--- config.mk ---
export PLATFORM = asap7
export DESIGN_NAME = bf16_mul_seq_flat
export DESIGN_NICKNAME = d
export VERILOG_FILES = /design/src/rtl/bf16_pkg.sv /design/src/rtl/bf16_mul_seq_if.sv /design/src/rtl/bf16_norm_round.sv /design/src/rtl/bf16_mul_seq.sv /design/src/flat_wrapper.sv
export SDC_FILE = /design/constraint.sdc
export NUM_CORES = 1
export LEC_CHECK = 0
export ABC_CLOCK_PERIOD_IN_PS = 1099
export BUFFER_PORTS_ARGS = -buffer_cell BUFx2_ASAP7_75t_R
export CORE_MARGIN = 1
export CORE_UTILIZATION = 47
export CORNER = TC
export DETAILED_ROUTE_END_ITERATION = 16
export GPL_TIMING_DRIVEN = 1
export PLACE_DENSITY = 0.79
export SLEW_MARGIN = 20
export SYNTH_ARGS = -nofsm -noshare
export SYNTH_HDL_FRONTEND = slang
export SYNTH_SLANG_ARGS = --single-unit
--- constraint.sdc ---
# times in ps, capacitances in fF
create_clock -name i_clk -period 1099 [get_ports i_clk]
set_clock_uncertainty 5 [all_clocks]
set_input_delay 274.75 -clock i_clk [delete_from_list [all_inputs] [get_ports i_clk]]
set_output_delay 274.75 -clock i_clk [all_outputs]
set_load 5 [all_outputs]
--- src/rtl/bf16_pkg.sv ---
// Shared definitions for the sequential BF16 multiplier and its
// normalise/round stage: field widths, bias, special encodings, FSM states
// and the packed result payload.
package bf16_pkg;

    localparam int unsigned SIG_W     = 8;
    localparam int unsigned EXP_W     = 8;
    localparam int unsigned BF16_W    = 16;
    localparam int unsigned BF16_BIAS = 127;
    localparam int unsigned ACC_W     = 2 * SIG_W;

    localparam logic [EXP_W-1:0]  EXP_ALL_ONES = 8'hFF;
    localparam logic [BF16_W-1:0] BF16_INF_POS = 16'h7F80;
    localparam logic [BF16_W-1:0] BF16_ZERO    = 16'h0000;

    typedef enum logic [1:0] {
        IDLE = 2'd0,
        MULT = 2'd1,
        NORM = 2'd2,
        DONE = 2'd3
    } state_e;

    // Product word plus its status flags, as presented on the result port.
    typedef struct packed {
        logic [BF16_W-1:0] res;
        logic              exc;
        logic              ovf;
        logic              unf;
    } mul_res_t;

    // Significand with hidden bit; the hidden bit is 0 for a zero exponent.
    function automatic logic [SIG_W-1:0] sig_of(input logic [BF16_W-1:0] x);
        return {|x[14:7], x[6:0]};
    endfunction

    // Two's-complement magnitude of an INT8 operand (-128 maps to 0x80).
    function automatic logic [SIG_W-1:0] mag8(input logic [7:0] x);
        return x[7] ? 8'(~x + 8'd1) : x;
    endfunction

endpackage

--- src/rtl/bf16_mul_seq_if.sv ---
// Operand/result handshake bundle for bf16_mul_seq.
//   i_vld/o_rdy      operand handshake, i_a/i_b BF16 operands
//   o_vld/i_rdy      result handshake, o_res product
//   o_exception/o_overflow/o_underflow  status, valid with o_vld
//   i_int8           INT8 mode select (only with BF16_MUL_SEQ_INT8_EN)
interface bf16_mul_seq_if;

    logic        i_vld;
    logic        o_rdy;
    logic [15:0] i_a;
    logic [15:0] i_b;
    logic        o_vld;
    logic        i_rdy;
    logic [15:0] o_res;
    logic        o_exception;
    logic        o_overflow;
    logic        o_underflow;
`ifdef BF16_MUL_SEQ_INT8_EN
    logic        i_int8;

    modport master (
        output i_vld, i_a, i_b, i_rdy, i_int8,
        input  o_rdy, o_vld, o_res, o_exception, o_overflow, o_underflow
    );
    modport slave (
        input  i_vld, i_a, i_b, i_rdy, i_int8,
        output o_rdy, o_vld, o_res, o_exception, o_overflow, o_underflow
    );
`else
    modport master (
        output i_vld, i_a, i_b, i_rdy,
        input  o_rdy, o_vld, o_res, o_exception, o_overflow, o_underflow
    );
    modport slave (
        input  i_vld, i_a, i_b, i_rdy,
        output o_rdy, o_vld, o_res, o_exception, o_overflow, o_underflow
    );
`endif

endinterface

--- src/rtl/bf16_norm_round.sv ---
// Combinational normalise/round/classify of a raw significand product.
// Ports:
//   i_acc     16b raw significand product
//   i_exp_a/b biased exponent fields of the operands
//   i_sign    result sign
//   i_exc     an operand had an all-ones exponent
//   o_res_c   packed BF16 result with exception/overflow/underflow flags
module bf16_norm_round
    import bf16_pkg::*;
#(
    parameter int unsigned BIAS = BF16_BIAS
) (
    input  logic [ACC_W-1:0] i_acc,
    input  logic [EXP_W-1:0] i_exp_a,
    input  logic [EXP_W-1:0] i_exp_b,
    input  logic             i_sign,
    input  logic             i_exc,
    output mul_res_t         o_res_c
);

    logic             w_norm;
    logic [ACC_W-1:0] w_pn;
    logic             w_rnd;
    logic [6:0]       w_man;
    logic [EXP_W:0]   w_exp9;
    logic             w_zero;
    logic             w_ovf;
    logic             w_unf;

    // Product of two 1.x values lies in [1,4): bit 15 selects the shift.
    always_comb begin
        w_norm = i_acc[ACC_W-1];
        w_pn   = w_norm ? i_acc : (i_acc << 1);
        // Round up only when above the halfway point; the carry wraps in 7 bits.
        w_rnd  = w_pn[7] & (|w_pn[6:0]);
        w_man  = w_pn[14:8] + 7'(w_rnd);
        // 9-bit exponent: bit 8 set means out of range, bit 7 tells which side.
        w_exp9 = (EXP_W+1)'(i_exp_a) + (EXP_W+1)'(i_exp_b)
               - (EXP_W+1)'(BIAS) + (EXP_W+1)'(w_norm);
        w_zero = !i_exc && (w_man == 7'd0);
        w_ovf  = w_exp9[8] && !w_exp9[7] && !w_zero;
        w_unf  = w_exp9[8] &&  w_exp9[7] && !w_zero;

        o_res_c     = '0;
        o_res_c.exc = i_exc;
        o_res_c.ovf = w_ovf;
        o_res_c.unf = w_unf;
        if (w_ovf) begin
            o_res_c.res = {i_sign, BF16_INF_POS[14:0]};
        end else if (w_unf) begin
            o_res_c.res = {i_sign, BF16_ZERO[14:0]};
        end else if (i_exc) begin
            o_res_c.res = BF16_ZERO;
        end else begin
            o_res_c.res = {i_sign, w_exp9[7:0], w_man};
        end
    end

endmodule

--- src/rtl/bf16_mul_seq.sv ---
// Multi-cycle BF16 multiplier using a radix-2 shift-add significand datapath.
// Optional INT8 mode is enabled by defining BF16_MUL_SEQ_INT8_EN.
// Ports:
//   i_clk   clock, rising edge
//   i_rst   synchronous active-low reset
//   bus     bf16_mul_seq_if.slave: operand handshake (i_vld/o_rdy, i_a, i_b,
//           i_int8 when enabled) and result handshake (o_vld/i_rdy, o_res,
//           o_exception, o_overflow, o_underflow)
module bf16_mul_seq
    import bf16_pkg::*;
#(
    parameter int unsigned SIG_W = bf16_pkg::SIG_W,
    parameter int unsigned EXP_W = bf16_pkg::EXP_W,
    parameter int unsigned BIAS  = BF16_BIAS
) (
    input  logic           i_clk,
    input  logic           i_rst,
    bf16_mul_seq_if.slave  bus
);

    localparam int unsigned CNT_W = (SIG_W > 1) ? $clog2(SIG_W) : 1;
    localparam logic [CNT_W-1:0] CNT_LAST = CNT_W'(SIG_W - 1);

    state_e            r_state;
    state_e            w_state_nxt;
    logic [CNT_W-1:0]  r_cnt;
    logic [ACC_W-1:0]  r_acc;
    logic [SIG_W-1:0]  r_op_a;
    logic [SIG_W-1:0]  r_op_b;
    logic [EXP_W-1:0]  r_exp_a;
    logic [EXP_W-1:0]  r_exp_b;
    logic              r_sign;
    logic              r_exc;
    logic              r_int8;
    logic              r_rdy;
    logic              r_vld;
    mul_res_t          r_out;

    logic              w_accept;
    logic              w_step;
    logic              w_norm_ld;
    logic              w_int_ld;
    logic              w_release;
    logic              w_int8_in;
    logic [SIG_W-1:0]  w_op_a;
    logic [SIG_W-1:0]  w_op_b;
    logic              w_sign;
    logic [ACC_W-1:0]  w_acc_nxt;
    logic              w_i8_neg;
    mul_res_t          w_int_res;
    mul_res_t          w_nr_res;

    // Operand capture values for the selected mode.
    always_comb begin
`ifdef BF16_MUL_SEQ_INT8_EN
        w_int8_in = bus.i_int8;
`else
        w_int8_in = 1'b0;
`endif
        if (w_int8_in) begin
            w_op_a = mag8(bus.i_a[7:0]);
            w_op_b = mag8(bus.i_b[7:0]);
            w_sign = bus.i_a[7] ^ bus.i_b[7];
        end else begin
            w_op_a = sig_of(bus.i_a);
            w_op_b = sig_of(bus.i_b);
            w_sign = bus.i_a[15] ^ bus.i_b[15];
        end
    end

    // One shift-add step; the INT8 result is taken from the final step's sum.
    always_comb begin
        w_acc_nxt = r_acc;
        if (r_op_b[r_cnt]) begin
            w_acc_nxt = r_acc + (ACC_W'(r_op_a) << r_cnt);
        end
        w_i8_neg  = r_sign && (w_acc_nxt != '0);
        w_int_res = '0;
        if (!w_i8_neg && (w_acc_nxt > ACC_W'(127))) begin
            w_int_res.res = 16'h007F;
            w_int_res.ovf = 1'b1;
        end else if (w_i8_neg && (w_acc_nxt > ACC_W'(128))) begin
            w_int_res.res = 16'h0080;
            w_int_res.unf = 1'b1;
        end else begin
            w_int_res.res = {8'h00, w_i8_neg ? 8'(~w_acc_nxt[7:0] + 8'd1)
                                             : w_acc_nxt[7:0]};
        end
    end

    bf16_norm_round #(
        .BIAS (BIAS)
    ) u_norm_round (
        .i_acc   (r_acc),
        .i_exp_a (r_exp_a),
        .i_exp_b (r_exp_b),
        .i_sign  (r_sign),
        .i_exc   (r_exc),
        .o_res_c (w_nr_res)
    );

    // Next-state and datapath strobes.
    always_comb begin
        w_state_nxt = r_state;
        w_accept    = 1'b0;
        w_step      = 1'b0;
        w_norm_ld   = 1'b0;
        w_int_ld    = 1'b0;
        w_release   = 1'b0;
        case (r_state)
            IDLE: begin
                if (bus.i_vld && r_rdy) begin
                    w_accept    = 1'b1;
                    w_state_nxt = MULT;
                end
            end
            MULT: begin
                w_step = 1'b1;
                if (r_cnt == CNT_LAST) begin
                    if (r_int8) begin
                        w_int_ld    = 1'b1;
                        w_state_nxt = DONE;
                    end else begin
                        w_state_nxt = NORM;
                    end
                end
            end
            NORM: begin
                w_norm_ld   = 1'b1;
                w_state_nxt = DONE;
            end
            DONE: begin
                if (bus.i_rdy) begin
                    w_release   = 1'b1;
                    w_state_nxt = IDLE;
                end
            end
            default: w_state_nxt = IDLE;
        endcase
    end

    // State, handshake and datapath registers.
    always_ff @(posedge i_clk) begin
        if (!i_rst) begin
            r_state <= IDLE;
            r_cnt   <= '0;
            r_acc   <= '0;
            r_op_a  <= '0;
            r_op_b  <= '0;
            r_exp_a <= '0;
            r_exp_b <= '0;
            r_sign  <= 1'b0;
            r_exc   <= 1'b0;
            r_int8  <= 1'b0;
            r_rdy   <= 1'b1;
            r_vld   <= 1'b0;
            r_out   <= '0;
        end else begin
            r_state <= w_state_nxt;
            r_rdy   <= (w_state_nxt == IDLE);
            r_vld   <= (w_state_nxt == DONE);
            if (w_accept) begin
                r_op_a  <= w_op_a;
                r_op_b  <= w_op_b;
                r_sign  <= w_sign;
                r_exp_a <= bus.i_a[14:7];
                r_exp_b <= bus.i_b[14:7];
                r_exc   <= (bus.i_a[14:7] == EXP_ALL_ONES) ||
                           (bus.i_b[14:7] == EXP_ALL_ONES);
                r_int8  <= w_int8_in;
                r_acc   <= '0;
                r_cnt   <= '0;
            end
            if (w_step) begin
                r_acc <= w_acc_nxt;
                r_cnt <= r_cnt + CNT_W'(1);
            end
            if (w_norm_ld) begin
                r_out <= w_nr_res;
            end
            if (w_int_ld) begin
                r_out <= w_int_res;
            end
            if (w_release) begin
                r_out <= '0;
            end
        end
    end

    assign bus.o_rdy       = r_rdy;
    assign bus.o_vld       = r_vld;
    assign bus.o_res       = r_out.res;
    assign bus.o_exception = r_out.exc;
    assign bus.o_overflow  = r_out.ovf;
    assign bus.o_underflow = r_out.unf;

endmodule

--- src/flat_wrapper.sv ---
// flat-port wrapper written by rule: the top's interface ports become plain ports
module bf16_mul_seq_flat import bf16_pkg::*;
#(
    parameter int unsigned SIG_W = bf16_pkg::SIG_W,
    parameter int unsigned EXP_W = bf16_pkg::EXP_W,
    parameter int unsigned BIAS  = BF16_BIAS
)
  (i_clk, i_rst, bus_i_vld, bus_i_a, bus_i_b, bus_i_rdy, bus_o_rdy, bus_o_vld, bus_o_res, bus_o_exception, bus_o_overflow, bus_o_underflow);
  bf16_mul_seq_if bus_i ();
  input  logic i_clk;
  input  logic i_rst;
  input wire logic [$bits(bus_i.i_vld)-1:0] bus_i_vld;
  input wire logic [$bits(bus_i.i_a)-1:0] bus_i_a;
  input wire logic [$bits(bus_i.i_b)-1:0] bus_i_b;
  input wire logic [$bits(bus_i.i_rdy)-1:0] bus_i_rdy;
  output wire logic [$bits(bus_i.o_rdy)-1:0] bus_o_rdy;
  output wire logic [$bits(bus_i.o_vld)-1:0] bus_o_vld;
  output wire logic [$bits(bus_i.o_res)-1:0] bus_o_res;
  output wire logic [$bits(bus_i.o_exception)-1:0] bus_o_exception;
  output wire logic [$bits(bus_i.o_overflow)-1:0] bus_o_overflow;
  output wire logic [$bits(bus_i.o_underflow)-1:0] bus_o_underflow;
  assign bus_i.i_vld = bus_i_vld;
  assign bus_i.i_a = bus_i_a;
  assign bus_i.i_b = bus_i_b;
  assign bus_i.i_rdy = bus_i_rdy;
  assign bus_o_rdy = bus_i.o_rdy;
  assign bus_o_vld = bus_i.o_vld;
  assign bus_o_res = bus_i.o_res;
  assign bus_o_exception = bus_i.o_exception;
  assign bus_o_overflow = bus_i.o_overflow;
  assign bus_o_underflow = bus_i.o_underflow;
  bf16_mul_seq #(.SIG_W(SIG_W), .EXP_W(EXP_W), .BIAS(BIAS)) u_core (.i_clk(i_clk), .i_rst(i_rst), .bus(bus_i));
endmodule
--- asap7_excerpts/config.mk ---
# Excerpt of asap7/config.mk
# A value set with ?= is a default, which the design's own settings replace.
export DONT_USE_CELLS          = *x1p*_ASAP7* *xp*_ASAP7*
export DONT_USE_CELLS          += SDF* ICG*
export IO_PLACER_H             ?= M4
export IO_PLACER_V             ?= M5
export PLACE_DENSITY ?= 0.60
export MIN_ROUTING_LAYER       ?= M2
export MIN_CLK_ROUTING_LAYER   ?= M4
export MAX_ROUTING_LAYER       ?= M7
--- asap7_excerpts/tech.lef ---
# Excerpt of asap7/lef/asap7_tech_1x_201209.lef
LAYER M1
  TYPE ROUTING ;
  DIRECTION VERTICAL ;
  PITCH 0.036 ;
  WIDTH 0.018 ;
END M1
LAYER M2
  TYPE ROUTING ;
  DIRECTION HORIZONTAL ;
  WIDTH 0.018 ;
  PITCH 0.045 0.036 ;
END M2
LAYER M3
  TYPE ROUTING ;
  DIRECTION VERTICAL ;
  PITCH 0.036 ;
  WIDTH 0.018 ;
END M3
LAYER M4
  TYPE ROUTING ;
  DIRECTION HORIZONTAL ;
  PITCH 0.048 ;
  WIDTH 0.024 ;
END M4
LAYER M5
  TYPE ROUTING ;
  DIRECTION VERTICAL ;
  PITCH 0.048 ;
  WIDTH 0.024 ;
END M5
LAYER M6
  TYPE ROUTING ;
  DIRECTION HORIZONTAL ;
  PITCH 0.064 ;
  WIDTH 0.032 ;
END M6
LAYER M7
  TYPE ROUTING ;
  DIRECTION VERTICAL ;
  PITCH 0.064 ;
  WIDTH 0.032 ;
  TYPE ROUTING ;
  DIRECTION VERTICAL ;
END M7
# Excerpt of asap7/lef/asap7sc7p5t_28_R_1x_220121a.lef
SITE asap7sc7p5t
  CLASS CORE ;
  SIZE 0.054 BY 0.270 ;
END asap7sc7p5t
--- asap7_excerpts/setRC.tcl ---
# Excerpt of asap7/setRC.tcl
# kohm/um and fF/um, for estimates until the routed wires are extracted.
set_layer_rc -layer M2 -resistance 4.62311E-02 -capacitance 1.84542E-01
set_layer_rc -layer M3 -resistance 3.63251E-02 -capacitance 1.53955E-01
set_layer_rc -layer M4 -resistance 2.03083E-02 -capacitance 1.89434E-01
set_layer_rc -layer M5 -resistance 1.93005E-02 -capacitance 1.71593E-01
set_layer_rc -layer M6 -resistance 1.18619E-02 -capacitance 1.76146E-01
set_layer_rc -layer M7 -resistance 1.25311E-02 -capacitance 1.47030E-01
set_wire_rc -signal -resistance 3.23151E-02 -capacitance 1.73323E-01
set_wire_rc -clock -resistance 5.13971E-02 -capacitance 1.44549E-01
--- asap7_excerpts/cells.lib ---
/* Parts of the Liberty data used for synthesis and timing (excerpt, values as in the source). It
   holds, for a selection of cell families, the type with the most total area after synthesis of run
   1. Some cells of the worst setup path after layout of run 1 are included. Delay tables are given
   for some arcs of that path. Where several tables fit an arc's edges, the slowest sets its delay;
   tables that set no delay on this path are left out. Further tables are examples, with their first
   few index points only. All files have the units and conditions of the first. Everything else is
   left out. */
/* asap7/lib/NLDM/asap7sc7p5t_AO_RVT_TT_nldm_211120.lib.gz */
library (asap7sc7p5t_AO_RVT_TT_nldm_211120) {
  delay_model : table_lookup;
  capacitive_load_unit (1,ff);
  leakage_power_unit : "1pW";
  time_unit : "1ps";
  voltage_unit : "1V";
  nom_temperature : 25;
  nom_voltage : 0.7;
  operating_conditions (PVT_0P7V_25C) {
    process : 1;
    temperature : 25;
    voltage : 0.7;
  }
  lu_table_template (delay_template_7x7_x1) {
    variable_1 : input_net_transition;
    variable_2 : total_output_net_capacitance;
  }
  cell (AO21x1_ASAP7_75t_R) {
    area : 0.08748;
    leakage_power () {
      value : 121.333;
    }
    pin (Y) {
      direction : output;
      function : "(A1 * A2) + (B)";
    }
    pin (A1) {
      direction : input;
      capacitance : 0.556025;
    }
    pin (A2) {
      direction : input;
      capacitance : 0.57002;
    }
    pin (B) {
      direction : input;
      capacitance : 0.570737;
    }
  }
  cell (AO32x1_ASAP7_75t_R) {
    area : 0.11664;
    pin (Y) {
      direction : output;
      function : "(A1 * A2 * A3) + (B1 * B2)";
      timing () {
        related_pin : "A1";
        timing_sense : positive_unate;
        timing_type : combinational;
        when : "(A2 * A3 * B1 * !B2)";
        cell_rise (delay_template_7x7_x1) {
          index_1 ("5, 10, 20, 40, 80, 160, 320");
          index_2 ("0.72, 1.44, 2.88, 5.76, 11.52, 23.04, 46.08");
          values ( \
            "22.3486, 26.0552, 32.5494, 44.401, 67.2998, 112.763, 203.525", \
            "23.6547, 27.4155, 33.9073, 45.7506, 68.661, 114.12, 204.886", \
            "26.7533, 30.5041, 36.9955, 48.848, 71.7622, 117.239, 208.007", \
            "31.8499, 35.6731, 42.2227, 54.1182, 77.0557, 122.55, 213.318", \
            "38.6993, 42.5441, 49.2061, 61.2712, 84.4358, 129.956, 220.72", \
            "47.8672, 51.9042, 58.615, 70.6262, 93.7792, 139.613, 230.495", \
            "59.1693, 63.6419, 70.7399, 82.8467, 105.914, 151.6, 242.749" \
          );
        }
      }
    }
    pin (A1) {
      direction : input;
      capacitance : 0.502399;
    }
    pin (A2) {
      direction : input;
      capacitance : 0.416872;
    }
    pin (A3) {
      direction : input;
      capacitance : 0.465327;
    }
    pin (B1) {
      direction : input;
      capacitance : 0.443051;
    }
    pin (B2) {
      direction : input;
      capacitance : 0.401133;
    }
  }
}
/* asap7/lib/NLDM/asap7sc7p5t_OA_RVT_TT_nldm_211120.lib.gz */
library (asap7sc7p5t_OA_RVT_TT_nldm_211120) {
  cell (OA211x2_ASAP7_75t_R) {
    area : 0.11664;
    leakage_power () {
      value : 158.446;
    }
    pin (Y) {
      direction : output;
      function : "(A1 * B * C) + (A2 * B * C)";
    }
    pin (A1) {
      direction : input;
      capacitance : 0.488092;
    }
    pin (A2) {
      direction : input;
      capacitance : 0.516908;
    }
    pin (B) {
      direction : input;
      capacitance : 0.393812;
    }
    pin (C) {
      direction : input;
      capacitance : 0.404454;
    }
  }
}
/* asap7/lib/NLDM/asap7sc7p5t_SEQ_RVT_TT_nldm_220123.lib */
library (asap7sc7p5t_SEQ_RVT_TT_nldm_220123) {
  power_lut_template (passive_power_template_7x1) {
    variable_1 : input_transition_time;
  }
  cell (DFFHQNx1_ASAP7_75t_R) {
    area : 0.2916;
    leakage_power () {
      value : 229.737;
    }
    pin (QN) {
      direction : output;
      function : "IQN";
    }
    pin (CLK) {
      direction : input;
      capacitance : 0.474736;
      internal_power () {
        when : "(!D * !QN)";
        fall_power (passive_power_template_7x1) {
          index_1 ("5, 10");
          values ( \
            "0.573837, 0.570405" \
          );
        }
      }
    }
    pin (D) {
      direction : input;
      capacitance : 0.558822;
    }
    ff (IQN,IQNN) {
      clocked_on : "CLK";
      next_state : "!D";
    }
  }
}
/* asap7/lib/NLDM/asap7sc7p5t_SIMPLE_RVT_TT_nldm_211120.lib.gz */
library (asap7sc7p5t_SIMPLE_RVT_TT_nldm_211120) {
  lu_table_template (delay_template_7x7_x1) {
    variable_1 : input_net_transition;
    variable_2 : total_output_net_capacitance;
  }
  cell (AND2x2_ASAP7_75t_R) {
    area : 0.08748;
    pin (Y) {
      direction : output;
      function : "(A * B)";
      timing () {
        related_pin : "B";
        timing_sense : positive_unate;
        timing_type : combinational;
        cell_rise (delay_template_7x7_x1) {
          index_1 ("5, 10, 20, 40, 80, 160, 320");
          index_2 ("1.44, 2.88, 5.76, 11.52, 23.04, 46.08, 92.16");
          values ( \
            "19.3874, 22.9997, 29.2926, 41.028, 63.9819, 109.645, 200.823", \
            "21.042, 24.6474, 30.9179, 42.684, 65.5665, 111.298, 202.421", \
            "24.0901, 27.6689, 33.958, 45.7099, 68.6626, 114.338, 205.529", \
            "29.1856, 32.8519, 39.2134, 50.9233, 73.883, 119.549, 210.757", \
            "35.9253, 39.6315, 46.0417, 57.8838, 80.9535, 126.654, 217.862", \
            "44.7857, 48.6958, 55.1477, 66.9493, 90.0904, 136.087, 227.247", \
            "55.5272, 59.9823, 66.7524, 78.5316, 101.355, 147.208, 238.648" \
          );
        }
      }
    }
    pin (A) {
      direction : input;
      capacitance : 0.483326;
    }
    pin (B) {
      direction : input;
      capacitance : 0.526322;
    }
  }
  cell (NAND2x1_ASAP7_75t_R) {
    area : 0.08748;
    leakage_power () {
      value : 91.2355;
    }
    pin (Y) {
      direction : output;
      function : "(!A) + (!B)";
    }
    pin (A) {
      direction : input;
      capacitance : 0.990183;
    }
    pin (B) {
      direction : input;
      capacitance : 0.990331;
    }
  }
  cell (OR3x1_ASAP7_75t_R) {
    area : 0.08748;
    pin (Y) {
      direction : output;
      function : "(A) + (B) + (C)";
      timing () {
        related_pin : "B";
        timing_sense : positive_unate;
        timing_type : combinational;
        cell_rise (delay_template_7x7_x1) {
          index_1 ("5, 10, 20, 40, 80, 160, 320");
          index_2 ("0.72, 1.44, 2.88, 5.76, 11.52, 23.04, 46.08");
          values ( \
            "13.835, 16.9088, 22.7416, 34.1775, 56.9089, 102.297, 192.989", \
            "15.564, 18.6326, 24.4727, 35.9151, 58.6513, 104.04, 194.734", \
            "18.5964, 21.6863, 27.5411, 39.0138, 61.7936, 107.149, 197.887", \
            "22.7478, 25.8686, 31.7771, 43.2836, 66.0511, 111.463, 202.177", \
            "28.2969, 31.4438, 37.3344, 48.8049, 71.7245, 117.19, 207.858", \
            "35.3496, 38.7073, 44.6286, 56.1119, 78.9543, 124.601, 215.412", \
            "43.5154, 47.1063, 53.3978, 64.7669, 87.5583, 133.073, 224.447" \
          );
        }
      }
    }
    pin (A) {
      direction : input;
      capacitance : 0.591509;
    }
    pin (B) {
      direction : input;
      capacitance : 0.553062;
    }
    pin (C) {
      direction : input;
      capacitance : 0.553348;
    }
  }
}
Word level (Yosys, flattened, before mapping)
Index checks and enable logic that the tools add are counted.
W data, S select, Z words.
{"block": "classes", "n_addsub": 6, "order_cmp": 1, "eq_ne": 8, "shifts": 1, "muxes": 22, "bitwise": 3, "n_reduce_logical": 19}
{"operator": "$mux W16", "count": 6}
{"operator": "$mux W19", "count": 1}
{"operator": "$add A16 B16 Y16", "count": 1}
{"operator": "$eq A8 B8 Y1 const B", "count": 2}
{"operator": "$reduce_or A8 Y1", "count": 2}
{"operator": "$shl A8 B3 Y16", "count": 1}
{"operator": "$mux W15", "count": 1}
{"operator": "$add A8 B8 Y9", "count": 1}
{"operator": "$add A9 B1 Y9", "count": 1}
{"operator": "$sub A9 B7 Y9 const B", "count": 1}
{"operator": "$pmux W2 S4", "count": 1}
{"operator": "$add A7 B1 Y7", "count": 1}
{"operator": "$logic_not A7 Y1", "count": 1}
{"operator": "$mux W1", "count": 7}
{"operator": "$reduce_or A7 Y1", "count": 1}
{"operator": "$eq A2 B2 Y1 const B", "count": 3}
{"operator": "$logic_and A1 B1 Y1", "count": 6}
{"operator": "$mux W2", "count": 3}
{"operator": "$mux W3", "count": 2}
{"operator": "$logic_not A2 Y1", "count": 2}
{"operator": "$lt A3 B4 Y1 const B", "count": 1}
{"operator": "$add A3 B1 Y3 const B", "count": 1}
{"operator": "$bmux W1 S3", "count": 1}
{"operator": "$eq A3 B3 Y1 const B", "count": 1}
{"operator": "other kinds (10)", "count": 12}
{"block": "word_totals", "ff_bits": 76, "input_bits": 36, "wordCells": 75}

Longest topological paths before layout
Gate-level depths: netlist of run 1.
{"block": "depth", "ltp_word": 11, "ltp_mapped": 18, "ltp_nobuf": 17}

By module
A second synthesis of run 1 with hierarchy kept.
{"block": "hier_totals", "cells_unflattened": 661, "area_unflattened_um2": 79.811}
{"mod": "bf16_mul_seq", "n_inst": 1, "cells_per_inst": 523, "area_per_inst_um2": 64.327, "seq_area_each_um2": 22.162}
{"mod": "bf16_norm_round", "n_inst": 1, "cells_per_inst": 138, "area_per_inst_um2": 15.484, "seq_area_each_um2": 0.000}

Least setup slack after synthesis of run 1
OpenSTA, ideal clock, no wires.
{"block": "synth_timing", "kind": "register to register", "start": "register u_core.r_acc[15]", "end": "register u_core.r_out (netlist bit u_core.bus.o_res[0])", "setup_time_ps": 20.5, "arrival_ps": 566.0, "setup_slack_ps": 507.5, "stages_incl_launch_ff": 19, "synth_period_minus_slack_ps": 591.5, "cell_sequence": "DFFHQNx1 > BUFx2 > XOR2x2 > NOR2x1 > FAx1 > INVx1 > FAx1 > INVx1 > FAx1 > OR2x2 > AO21x1 > AO21x1 > AND3x1 > OR3x1 > AO21x1 > AO32x1 > AND2x2 > AND3x1 > AO32x1"}
{"block": "synth_via", "elab_chain_len": 11, "elab_cells_between_ends": 17, "classes_between": "add/sub: 2; mux: 5; bitwise: 1; reduce/logical: 9"}
{"item": "start: declaration", "line_no": "bf16_mul_seq.sv:27", "rtl": "logic [ACC_W-1:0] r_acc;"}
{"item": "start signal: assignment", "line_no": "bf16_mul_seq.sv:175", "rtl": "r_acc <= w_acc_nxt;"}
{"item": "$mux W15", "line_no": "bf16_norm_round.sv:33", "rtl": "w_pn = w_norm ? i_acc : (i_acc << 1);"}
{"item": "$reduce_or A7 Y1", "line_no": "bf16_norm_round.sv:35", "rtl": "w_rnd = w_pn[7] & (|w_pn[6:0]);"}
{"item": "$and A1 B1 Y1", "line_no": "bf16_norm_round.sv:35"}
{"item": "$add A7 B1 Y7", "line_no": "bf16_norm_round.sv:36", "rtl": "w_man = w_pn[14:8] + 7'(w_rnd);"}
{"item": "$logic_not A7 Y1", "line_no": "bf16_norm_round.sv:40", "rtl": "w_zero = !i_exc && (w_man == 7'd0);"}
{"item": "$logic_and A1 B1 Y1", "line_no": "bf16_norm_round.sv:40"}
{"item": "$logic_not A1 Y1", "line_no": "bf16_norm_round.sv:41, bf16_norm_round.sv:42"}
{"item": "$logic_and A1 B1 Y1", "line_no": "bf16_norm_round.sv:42", "rtl": "w_unf = w_exp9[8] && w_exp9[7] && !w_zero;"}
{"item": "$mux W16", "line_no": "bf16_norm_round.sv:50", "rtl": "end else if (w_unf) begin"}
{"item": "$mux W16 (*)", "line_no": "bf16_norm_round.sv:48", "rtl": "if (w_ovf) begin"}
{"item": "$mux W19 (*)", "line_no": "bf16_mul_seq.sv:178", "rtl": "if (w_norm_ld) begin"}
{"item": "end signal: assignment", "line_no": "bf16_mul_seq.sv:179", "rtl": "r_out <= w_nr_res;"}
{"item": "end signal: assignment", "line_no": "bf16_mul_seq.sv:182", "rtl": "r_out <= w_int_res;"}
{"item": "end: declaration", "line_no": "bf16_mul_seq.sv:37", "rtl": "mul_res_t r_out;"}
Every way passes the cells marked *; elsewhere a longest branch is shown, timed or not. The select of a mux whose other input is x is not followed.
A chain may end at the register's enable or synchronous reset.

Worst setup path after layout of run 1
{"block": "layout_timing", "start": "register u_core.r_acc[15]", "end": "register u_core.r_out (netlist bit u_core.bus.o_res[4])"}
The elaborated chain is that of the path after synthesis.

The excerpt's cells in the synthesized netlist of run 1
{"cell": "DFFHQNx1", "count": 76, "area_um2": 22.162}
{"cell": "OA211x2", "count": 61, "area_um2": 7.115}
{"cell": "AO21x1", "count": 59, "area_um2": 5.161}
{"cell": "NAND2x1", "count": 56, "area_um2": 4.899}
{"cell": "AND2x2", "count": 33, "area_um2": 2.887}
{"cell": "OR3x1", "count": 27, "area_um2": 2.362}
{"cell": "AO32x1", "count": 14, "area_um2": 1.633}
{"cell": "types not in the excerpt (35)", "count": 319, "area_um2": 33.505}
{"cell": "total", "count": 645, "area_um2": 79.723}

Worst setup path after layout of run 1, arc by arc
Loads are pin plus wire capacitance. Wire resistance can move a delay away from a plain table lookup.
{"block": "layout_launch", "kind": "register to register", "launch_clock_arrival_ps": 65.9}
{"cell": "DFFHQNx1", "arc": "CLK to QN", "edge_in_out": "rise to fall", "wire_delay_in_ps": 0.0, "input_slew_ps": 27.7, "load_cap_fF": 7.54, "arc_delay_ps": 84.7, "t_out_ps": 150.6}
{"cell": "XOR2x2", "arc": "B to Y", "edge_in_out": "fall to rise", "wire_delay_in_ps": 0.6, "input_slew_ps": 67.1, "load_cap_fF": 2.18, "arc_delay_ps": 51.2, "t_out_ps": 202.4}
{"cell": "NOR2x1", "arc": "B to Y", "edge_in_out": "rise to fall", "wire_delay_in_ps": 0.2, "input_slew_ps": 17.1, "load_cap_fF": 1.69, "arc_delay_ps": 14.7, "t_out_ps": 217.3}
{"cell": "FAx1", "arc": "CI to CON", "edge_in_out": "fall to rise", "wire_delay_in_ps": 0.2, "input_slew_ps": 25.1, "load_cap_fF": 0.66, "arc_delay_ps": 24.2, "t_out_ps": 241.7}
{"cell": "INVx1", "arc": "A to Y", "edge_in_out": "rise to fall", "wire_delay_in_ps": 0.0, "input_slew_ps": 35.6, "load_cap_fF": 1.63, "arc_delay_ps": 17.7, "t_out_ps": 259.4}
{"cell": "FAx1", "arc": "CI to CON", "edge_in_out": "fall to rise", "wire_delay_in_ps": 0.1, "input_slew_ps": 19.8, "load_cap_fF": 3.62, "arc_delay_ps": 46.0, "t_out_ps": 305.5}
{"cell": "INVx1", "arc": "A to Y", "edge_in_out": "rise to fall", "wire_delay_in_ps": 0.4, "input_slew_ps": 81.8, "load_cap_fF": 1.60, "arc_delay_ps": 24.9, "t_out_ps": 330.8}
{"cell": "FAx1", "arc": "CI to CON", "edge_in_out": "fall to rise", "wire_delay_in_ps": 0.1, "input_slew_ps": 28.8, "load_cap_fF": 3.02, "arc_delay_ps": 44.3, "t_out_ps": 375.2}
{"cell": "OR2x2", "arc": "B to Y", "edge_in_out": "rise to rise", "wire_delay_in_ps": 0.3, "input_slew_ps": 71.8, "load_cap_fF": 1.88, "arc_delay_ps": 35.6, "t_out_ps": 411.1}
{"cell": "AO21x1", "arc": "A2 to Y", "edge_in_out": "rise to rise", "wire_delay_in_ps": 0.1, "input_slew_ps": 14.7, "load_cap_fF": 0.60, "arc_delay_ps": 19.1, "t_out_ps": 430.3}
{"cell": "AO21x1", "arc": "A1 to Y", "edge_in_out": "rise to rise", "wire_delay_in_ps": 0.0, "input_slew_ps": 10.1, "load_cap_fF": 2.31, "arc_delay_ps": 24.8, "t_out_ps": 455.2}
{"cell": "AND3x1", "arc": "C to Y", "edge_in_out": "rise to rise", "wire_delay_in_ps": 0.1, "input_slew_ps": 24.8, "load_cap_fF": 2.89, "arc_delay_ps": 36.9, "t_out_ps": 492.1}
{"cell": "OR3x1", "arc": "B to Y", "edge_in_out": "rise to rise", "wire_delay_in_ps": 0.3, "input_slew_ps": 31.8, "load_cap_fF": 0.58, "arc_delay_ps": 20.4, "t_out_ps": 512.8}
{"cell": "AO21x1", "arc": "A1 to Y", "edge_in_out": "rise to rise", "wire_delay_in_ps": 0.0, "input_slew_ps": 9.8, "load_cap_fF": 1.24, "arc_delay_ps": 20.2, "t_out_ps": 533.1}
{"cell": "AO32x1", "arc": "A1 to Y", "edge_in_out": "rise to rise", "wire_delay_in_ps": 0.1, "input_slew_ps": 15.3, "load_cap_fF": 3.56, "arc_delay_ps": 38.2, "t_out_ps": 571.4}
{"cell": "AND2x2", "arc": "B to Y", "edge_in_out": "rise to rise", "wire_delay_in_ps": 0.1, "input_slew_ps": 38.2, "load_cap_fF": 5.45, "arc_delay_ps": 37.7, "t_out_ps": 609.2}
{"cell": "AND3x1", "arc": "C to Y", "edge_in_out": "rise to rise", "wire_delay_in_ps": 0.7, "input_slew_ps": 30.3, "load_cap_fF": 3.22, "arc_delay_ps": 39.1, "t_out_ps": 649.0}
{"cell": "AO32x1", "arc": "B1 to Y", "edge_in_out": "rise to rise", "wire_delay_in_ps": 0.2, "input_slew_ps": 35.5, "load_cap_fF": 0.72, "arc_delay_ps": 31.8, "t_out_ps": 680.9}
{"block": "layout_capture", "arrival_ps": 681.0, "required_time_ps": 1147.8, "setup_slack_ps": 466.8}

==> results of run 1 <==
[metrics by stage]
step / setup WS (ps) / hold slack (ps) / area (sq um) / std cells / power, W
2_1_floorplan: 508 / 52.3 / 79.7 / 645 / 0.000145
3_3_place_gp: 488 / 55.2 / 84.0 / 764 / 0.000151
3_5_place_dp: 472 / 56.4 / 84.0 / 764 / 0.000151
4_1_cts: 472 / 55.8 / 87.1 / 780 / 0.000236
5_1_grt: 445 / 58.1 / 87.1 / 780 / 0.000242
6_report: 467 / 55.8 / 87.1 / 780 / 0.000236
[logic make-up (layout without fill, tap and decap cells)]
family | count (synthesis) | count (layout) | synth area share, %
buf+inv | 102 | 143 | 7.17
simple gates | 217 | 217 | 25.6
compound gates | 198 | 198 | 29.1
xor+xnor | 39 | 39 | 7.86
fa+ha+maj | 13 | 13 | 2.41
flops | 76 | 76 | 27.8
[registers in the layout (all words and copies together) (netlist names), 2 cells and up]
| name | count |
|---|---|
| u_core.bus.o_res | 16 |
| u_core.r_acc | 16 |
| u_core.r_cnt | 3 |
| u_core.r_exp_a | 8 |
| u_core.r_exp_b | 8 |
| u_core.r_op_a | 8 |
| u_core.r_op_b | 8 |
| u_core.r_state | 2 |
[worst max-delay path: stages, from the launching register on]
cell	delay [ps]
DFFHQNx1_ASAP7_75t_R	85
XOR2x2_ASAP7_75t_R	51
NOR2x1_ASAP7_75t_R	15
FAx1_ASAP7_75t_R	24
INVx1_ASAP7_75t_R	18
FAx1_ASAP7_75t_R	46
INVx1_ASAP7_75t_R	25
FAx1_ASAP7_75t_R	44
OR2x2_ASAP7_75t_R	36
AO21x1_ASAP7_75t_R	19
AO21x1_ASAP7_75t_R	25
AND3x1_ASAP7_75t_R	37
OR3x1_ASAP7_75t_R	20
AO21x1_ASAP7_75t_R	20
AO32x1_ASAP7_75t_R	38
AND2x2_ASAP7_75t_R	38
AND3x1_ASAP7_75t_R	39
AO32x1_ASAP7_75t_R	32
[cell usage after synthesis, types with 4 or more instances]
library cell	number
AO211x2_ASAP7_75t_R	7
OA211x2_ASAP7_75t_R	61
OR3x1_ASAP7_75t_R	27
OAI21x1_ASAP7_75t_R	10
OA21x2_ASAP7_75t_R	17
AND2x2_ASAP7_75t_R	33
AND3x1_ASAP7_75t_R	24
AO31x2_ASAP7_75t_R	4
MAJx2_ASAP7_75t_R	10
OR2x2_ASAP7_75t_R	21
AO32x1_ASAP7_75t_R	14
AOI211x1_ASAP7_75t_R	5
DFFHQNx1_ASAP7_75t_R	76
OR5x1_ASAP7_75t_R	6
AOI21x1_ASAP7_75t_R	11
AO221x1_ASAP7_75t_R	4
OR4x1_ASAP7_75t_R	5
NAND2x1_ASAP7_75t_R	56
INVx1_ASAP7_75t_R	68
XOR2x2_ASAP7_75t_R	14
AND4x1_ASAP7_75t_R	11
NOR2x1_ASAP7_75t_R	15
BUFx3_ASAP7_75t_R	4
NAND3x1_ASAP7_75t_R	5
BUFx2_ASAP7_75t_R	26
AO21x1_ASAP7_75t_R	59
NOR3x1_ASAP7_75t_R	4
AND5x1_ASAP7_75t_R	4
XNOR2x2_ASAP7_75t_R	24
[final cells by class]
class	instances	area, sq um	share of cell area, %
Timing Repair Buffer	58	4.26	4.89
Clock buffer	13	2.67	3.06
Sequential cell	76	22.2	25.4
Tap cell	94	2.74	3.15
Multi-Input combinational cell	467	51.8	59.5
Inverter	69	3.03	3.48
Clock inverter	3	0.379	0.435
[worst paths after layout]
check | start | slack, ps | to
setup / recovery | u_core.r_acc[15]$_SDFFE_PN0P_ | 467 | u_core.bus.o_res[4]$_SDFFE_PP0P_
hold / removal | u_core.r_acc[1]$_SDFFE_PN0P_ | 56 | u_core.r_acc[1]$_SDFFE_PN0P_
setup reg to reg | u_core.r_acc[15]$_SDFFE_PN0P_ | 467 | u_core.bus.o_res[4]$_SDFFE_PP0P_
hold reg to reg | u_core.r_acc[1]$_SDFFE_PN0P_ | 56 | u_core.r_acc[1]$_SDFFE_PN0P_
[power by group through the flow]
stage	logic (W)	clock network (W)	registers (W)
finish	0.0000534	0.0000877	0.0000948
global route	0.0000558	0.0000906	0.0000952
CTS	0.0000532	0.0000878	0.0000948
detailed placement	0.0000531	0	0.0000982
global placement	0.0000524	0	0.0000981
floorplan	0.0000490	0	0.0000959
[routing by layer]
metal	vias to the layer above	track usage [%]
M1	2355	-
M2	3199	19.5
M3	351	16.0
M4	53	1.86
M5	0	2.70
M6	0	0
M7	-	0
==> results.md, run 1 <==
Clocking:
- The number of gates given a new drive strength after cts is 0.
- The total number of H-tree levels is 3.
- The number of buffers added by the clock tree synthesis step is 9.
- No sink is reached through more buffers than the 2 on the longest clock path.
- The latest clock arrival within the worst-skew pair is 68 ps.
- The clock-pin slew reported for the worst setup and hold paths after clock tree synthesis is 28 ps.
- The tree is rooted in a BUFx4_ASAP7_75t_R.
- TritonCTS built the clock tree.
- After clock tree synthesis, the flow added hold-fix buffers numbering 0.
- The TritonCTS sink count is 76.
- The number of buffers inserted to repair setup after CTS is 0.

Power:
- The total power divided by cell area is 2710 nW/um^2.
- The share of total power in combinational logic is 22.6%.
- In this run the static leakage power is 82.9 nW.
- The share of total power dissipated in sequential elements is 40.2%.
- Of the total power, the share spent switching nets is 28.7%.
- The worst supply voltage drop on vdd is 0.918 mV.
- The net load switching power is 0.0000676 W.
- The clock share of power is 37.2%.
- Internal power comes to 0.000168 W.

Logic synthesis:
- The number of instances in the synthesized netlist is 645.
- By area the synthesized netlist is led by DFFHQNx1_ASAP7_75t_R (28%), OA211x2_ASAP7_75t_R (8.9%), AO21x1_ASAP7_75t_R (6.5%).
- After synthesis the cells add up to 79.7 sq um.
- The number of synthesis warnings is 1.
- The fraction of registers with async set/reset is 0%.
- The top cell type by area accounts for 27.8% of the synthesized area.
- The most frequently used flop master after synthesis is DFFHQNx1_ASAP7_75t_R.
- The synthesized design spends more area on one cell type than any other, namely DFFHQNx1_ASAP7_75t_R.
- After synthesis the netlist holds a flip-flop and latch count of 76.
- The net count after synthesis is 684.
- The proportion of synthesized chip area in sequential cells is 27.8%.
- The synthesized area divided by synthesized cell count is 0.124 sq um.
- After synthesis, the netlist uses 42 different library cells.

Timing:
- The worst path needs 632 ps of the cycle, external delays included.
- Setup repair after global routing left no endpoint under its margin.
- Timing would allow up to 1.58 GHz.
- The final critical path takes up 57.5% of the cycle.
- Setup violations remaining at the end of the flow were counted as 0.
- At the pin with the least slew margin, the transition time is 218 ps.
- The count of pins over their slew limit is 0.
- The final-report hold violation count is 0.
- Measured against its own limit, the worst slew margin works out to 31.7%.
- After routing, the total negative slack on setup checks comes to 0 ps.

Floorplan:
- The floorplan die area is 226 sq um.
- In this run the core area contains 47 standard-cell rows.
- The die span in y is 15.0 um.
- In this run the horizontal extent of the chip is 15.0 um.
- The floorplan step defined a core boundary enclosing 164 sq um.
- Pin placement for this block handled 57 I/O pins.
- The effective utilization at floorplan is 48.5%.

Drt:
- For this block, the routed nets add up to 1530 um of wire.
- Dividing the detail-routed via count by the number of cells gives 7.64.
- Detailed routing placed a total of 734 um of wire on M3.
- Once detail routing completed, the nets flagged for antenna violations numbered 0.
- The first TritonRoute pass finished after 4 iterations.
- The average detailed-routed wire length per instance is 1.96 um.
- After detailed routing, the number of remaining DRC violations is 0.
- The wire length the detailed router placed on M2 is 594 um.
- The routed layout has 5958 vias.
- The number of DRC markers in iteration 0 is 225.
- The wire length on M4 is 150 um.
- The highest signal layer in the routed design is M5.

Worst setup path:
- The type of element launching the critical path is a register.
- STA puts the critical path data arrival time at 681 ps.
- STA classifies the critical path endpoint as a register.
- Measured in cells, the most critical reg-to-reg path has a length of 17.
- Data on the critical path is required at its endpoint by 1148 ps.
- The path type of the worst setup path is register to register.
- The peak fanout along the critical path is 12.

GRT:
- Global routing used 8.22% of the available tracks across all layers.
- The leftover overflow at the end of global routing is 0.
- The first-pass GRT wire length is 2460 um.
- Entering global routing, the biggest net connects 57 pins.
- The number of global-route vias before repair is 5230.

Cells and area:
- The number of nets in the finished design is 720.
- The top cell types in the final layout, fill and taps aside, are DFFHQNx1_ASAP7_75t_R (76), INVx1_ASAP7_75t_R (68), OA211x2_ASAP7_75t_R (61), AO21x1_ASAP7_75t_R (59).
- The count of fill cells added during filler insertion is 814.
- At the end of the flow the core is filled with cells to 53.0%.
- The share of layout cells above drive strength 1 is 40.1%.
- The area overhead of the layout relative to synthesis is 9.24%.
- Leaving out fill and tap cells, the most frequent cell in the layout is DFFHQNx1_ASAP7_75t_R.
- The number of antenna diodes in the final layout is 0.

Placed design:
- The final weighted congestion in routability-driven placement is 0.580.
- The count of port buffers added during placement is 56.
- Detailed placement ended at an HPWL of 1190 um.

Status:
- The run finished with clean final reports.

Min path:
- Along the worst hold path, the cell count comes to 1.
- The path class of the tightest hold or removal check is register to register.

Flow run:
- Across the run, the number of max-cap violations was 0.
Note: power is estimated with default switching activity, not from simulation.
==> inputs of run 2 (changes only) <==
- ABC_CLOCK_PERIOD_IN_PS: 1099 -> 660
- clock period: 1099 -> 660 ps (I/O delays scaled with it)
==> run 2 against run 1 <==
Effect of this change: power up 53%; register-to-register slack worse by 400 ps; core utilization down 0.38 points; critical path depth unchanged; flip-flop and latch count unchanged; worst hold slack worse by 0.53 ps; setup slack worse by 400 ps; die area unchanged; routed wire length up 2.0%; final cell count up 0.26%; fmax up 5.7%; first-iteration DRC count down 22%.
==> results.md, run 2 (synthesis results as in run 1) <==
Cells and area:
- The antenna diode count is 0.
- The commonest non-fill, non-tap cell in the layout is DFFHQNx1_ASAP7_75t_R.
- The number of nets in the finished design is 722.
- In the layout the commonest cells are DFFHQNx1_ASAP7_75t_R (76), INVx1_ASAP7_75t_R (68), OA211x2_ASAP7_75t_R (61), AO21x1_ASAP7_75t_R (59), BUFx2_ASAP7_75t_R (57).
- The area overhead of the layout relative to synthesis is 8.45%.
- The share of layout cells above drive strength 1 is 40.3%.

Placed design:
- Detailed placement finished with a half-perimeter wire length of 1210 um.
- The count of port buffers added during placement is 56.
- Routability-driven placement finished with a final weighted congestion of 0.575.

Clocking:
- TritonCTS built the clock tree.
- The clock net in this run drives a total of 76 sinks.
- TritonCTS created 9 clock buffers.
- The maximum buffer depth of the clock tree is 2.
- After clock tree synthesis, the clock-pin slew on the worst setup and hold paths is 26 ps.
- In this run, post-CTS hold repair placed 0 buffers.
- The total number of H-tree levels is 3.
- Post-CTS repair changed the size of 0 cells.
- For the worst-skew pair, the clock arrives at the later sink with an insertion delay of 68 ps.
- The root buffer cell chosen for the clock tree is BUFx4_ASAP7_75t_R.
- Post-CTS timing repair inserted 0 buffers for setup.

Worst setup path:
- The worst register-to-register path begins at u_core.r_exp_b[0]$_SDFFE_PN0P_.
- The largest single stage delay on the critical path is 66 ps.
- The required time of the critical path is 709 ps.
- The critical path is of the register to register type.
- The type of element launching the critical path is a register.
- The worst-path cell with the longest stage delay is DFFHQNx1_ASAP7_75t_R.
- The category of the worst setup path capture point is a register.
- Tracing the worst setup path back leads to its startpoint at u_core.r_exp_b[0]$_SDFFE_PN0P_.
- The critical path goes through XOR2x2, NOR2x1, FAx1, INVx1, FAx1, INVx1, FAx1, OR2x2, AO21x1, AO21x1, AND3x1, OR3x1, AO21x1, AO32x1, AND2x2, AND3x1, AO32x1.
- The peak fanout along the critical path is 8.
- The depth of the worst register-to-register path is 17.
- The signal arrival time at the worst endpoint is 647 ps.

Floorplan:
- The horizontal die dimension is 15.0 um.
- In this run the count of I/O pins placed on the die edge is 57.
- The floorplan die area is 226 sq um.
- The standard cell core area is 164 sq um.
- The die is 15.0 um tall.
- For this configuration, the core starts out at a cell density of 48.5%.
- The floorplan has 47 rows.

Power:
- In this run the power spent charging and discharging nets is 0.000108 W.
- Net switching is 29.9% of the power.
- The leakage component of the power is 81.9 nW.
- In this run, the combinational gates consume 25.0% of the power.
- For this design the ratio of total power to cell area is 4170 nW/um^2.
- Sequential cells burn 43.4% of the power.
- The internal power consumption is 0.000253 W.
- The clock share of power is 31.6%.
- The overall power consumption is 0.000361 W.
- The worst supply voltage drop on vdd is 1.15 mV.

Drt:
- The overall routed net length is 1560 um.
- The average detailed-routed wire length per instance is 1.99 um.
- The count of nets left with antenna violations once routing finished came out at 0.
- The number of remaining DRC errors is 0.
- After detailed routing, the number of vias per cell comes to 7.52.
- The pre-antenna-repair detailed-routing pass consisted of 4 iterations.
- The count of vias placed by the detailed router is 5882.
- The number of DRC markers in iteration 0 is 175.

Min path:
- The min-delay analysis places its worst path in the category register to register.
- The startpoint of the most critical hold path is u_core.r_acc[1]$_SDFFE_PN0P_.
- Along the worst hold path, the cell count comes to 1.

Timing:
- The period utilization is 90.6%.
- Adding up every negative setup slack in the final design gives 0 ps.
- Setup repair after global routing left no endpoint under its margin.
- The final-report hold violation count is 0.
- The fmax is 1.67 GHz.
- The post-route minimum period is 598 ps.
- Setup violations remaining at the end of the flow were counted as 0.
- The relative slew slack is 32.3%.
- The count of pins over their slew limit is 0.
- The slew at the pin closest to its max-slew limit is 217 ps.

GRT:
- The first-pass GRT wire length is 2500 um.
- The total overflow left after global routing is 0.
- The number of global-route vias before repair was 5381.
- Entering global routing, the biggest net connects 46 pins.
- Across every metal layer, demand over resource in global routing totals 8.36%.

Flow run:
- Across the run, the number of max-cap violations was 0.

Status:
- The flow ran to the end, and the final reports show no timing, DRC or antenna violations.
[run 2: layer usage]
metal	vias up	track usage, %	routed length [um]
M5	0	2.48	49
M2	3150	19.5	603
M4	46	2.35	149
M3	327	16.4	757
M1	2359	-	-
M7	-	0	0
M6	0	0	0
[run 2: power groups by stage]
stage | registers (W) | logic (W) | clock network [W]
after floorplan | 0.000160 | 0.0000815 | 0
after global placement | 0.000162 | 0.0000884 | 0
after detailed placement | 0.000162 | 0.0000895 | 0
after CTS | 0.000157 | 0.0000899 | 0.000114
after global routing | 0.000157 | 0.0000942 | 0.000118
final | 0.000157 | 0.0000902 | 0.000114
[run 2: through the flow]
stage	instances	area [sq um]	hold WS (ps)	setup WS, ps	util [%]
detailed placement	766	84.2	55.5	61.8	51.2
CTS	782	86.5	55.3	62.3	52.6
global placement	766	84.2	55.2	76.6	51.2
global route	782	86.5	58.0	36.8	52.6
finish	782	86.5	55.2	61.9	52.6
floorplan	645	79.7	52.3	68.5	-
[run 2: worst paths after layout]
kind / end / slack (ps)
max: u_core.bus.o_res[3]$_SDFFE_PP0P_ / 62
min: u_core.r_acc[1]$_SDFFE_PN0P_ / 55
max reg2reg: u_core.bus.o_res[3]$_SDFFE_PP0P_ / 62
min reg2reg: u_core.r_acc[1]$_SDFFE_PN0P_ / 55
[run 2: area by class of cell]
type | instances | area, sq um
fill | 844 | 78.0
timing repair buffer | 60 | 4.43
inverter | 69 | 3.03
tap | 94 | 2.74
multi-input combinational | 467 | 51.8
clock buffer | 13 | 1.98
sequential | 76 | 22.2
clock inverter | 3 | 0.262
[run 2: worst max-delay path, delay by kind of cell, from the launching register on]
family	cells	cell delay (ps)
compound gates	5	136
xor+xnor	1	43
flops	1	66
fa+ha+maj	3	110
buf+inv	2	41
simple gates	6	183
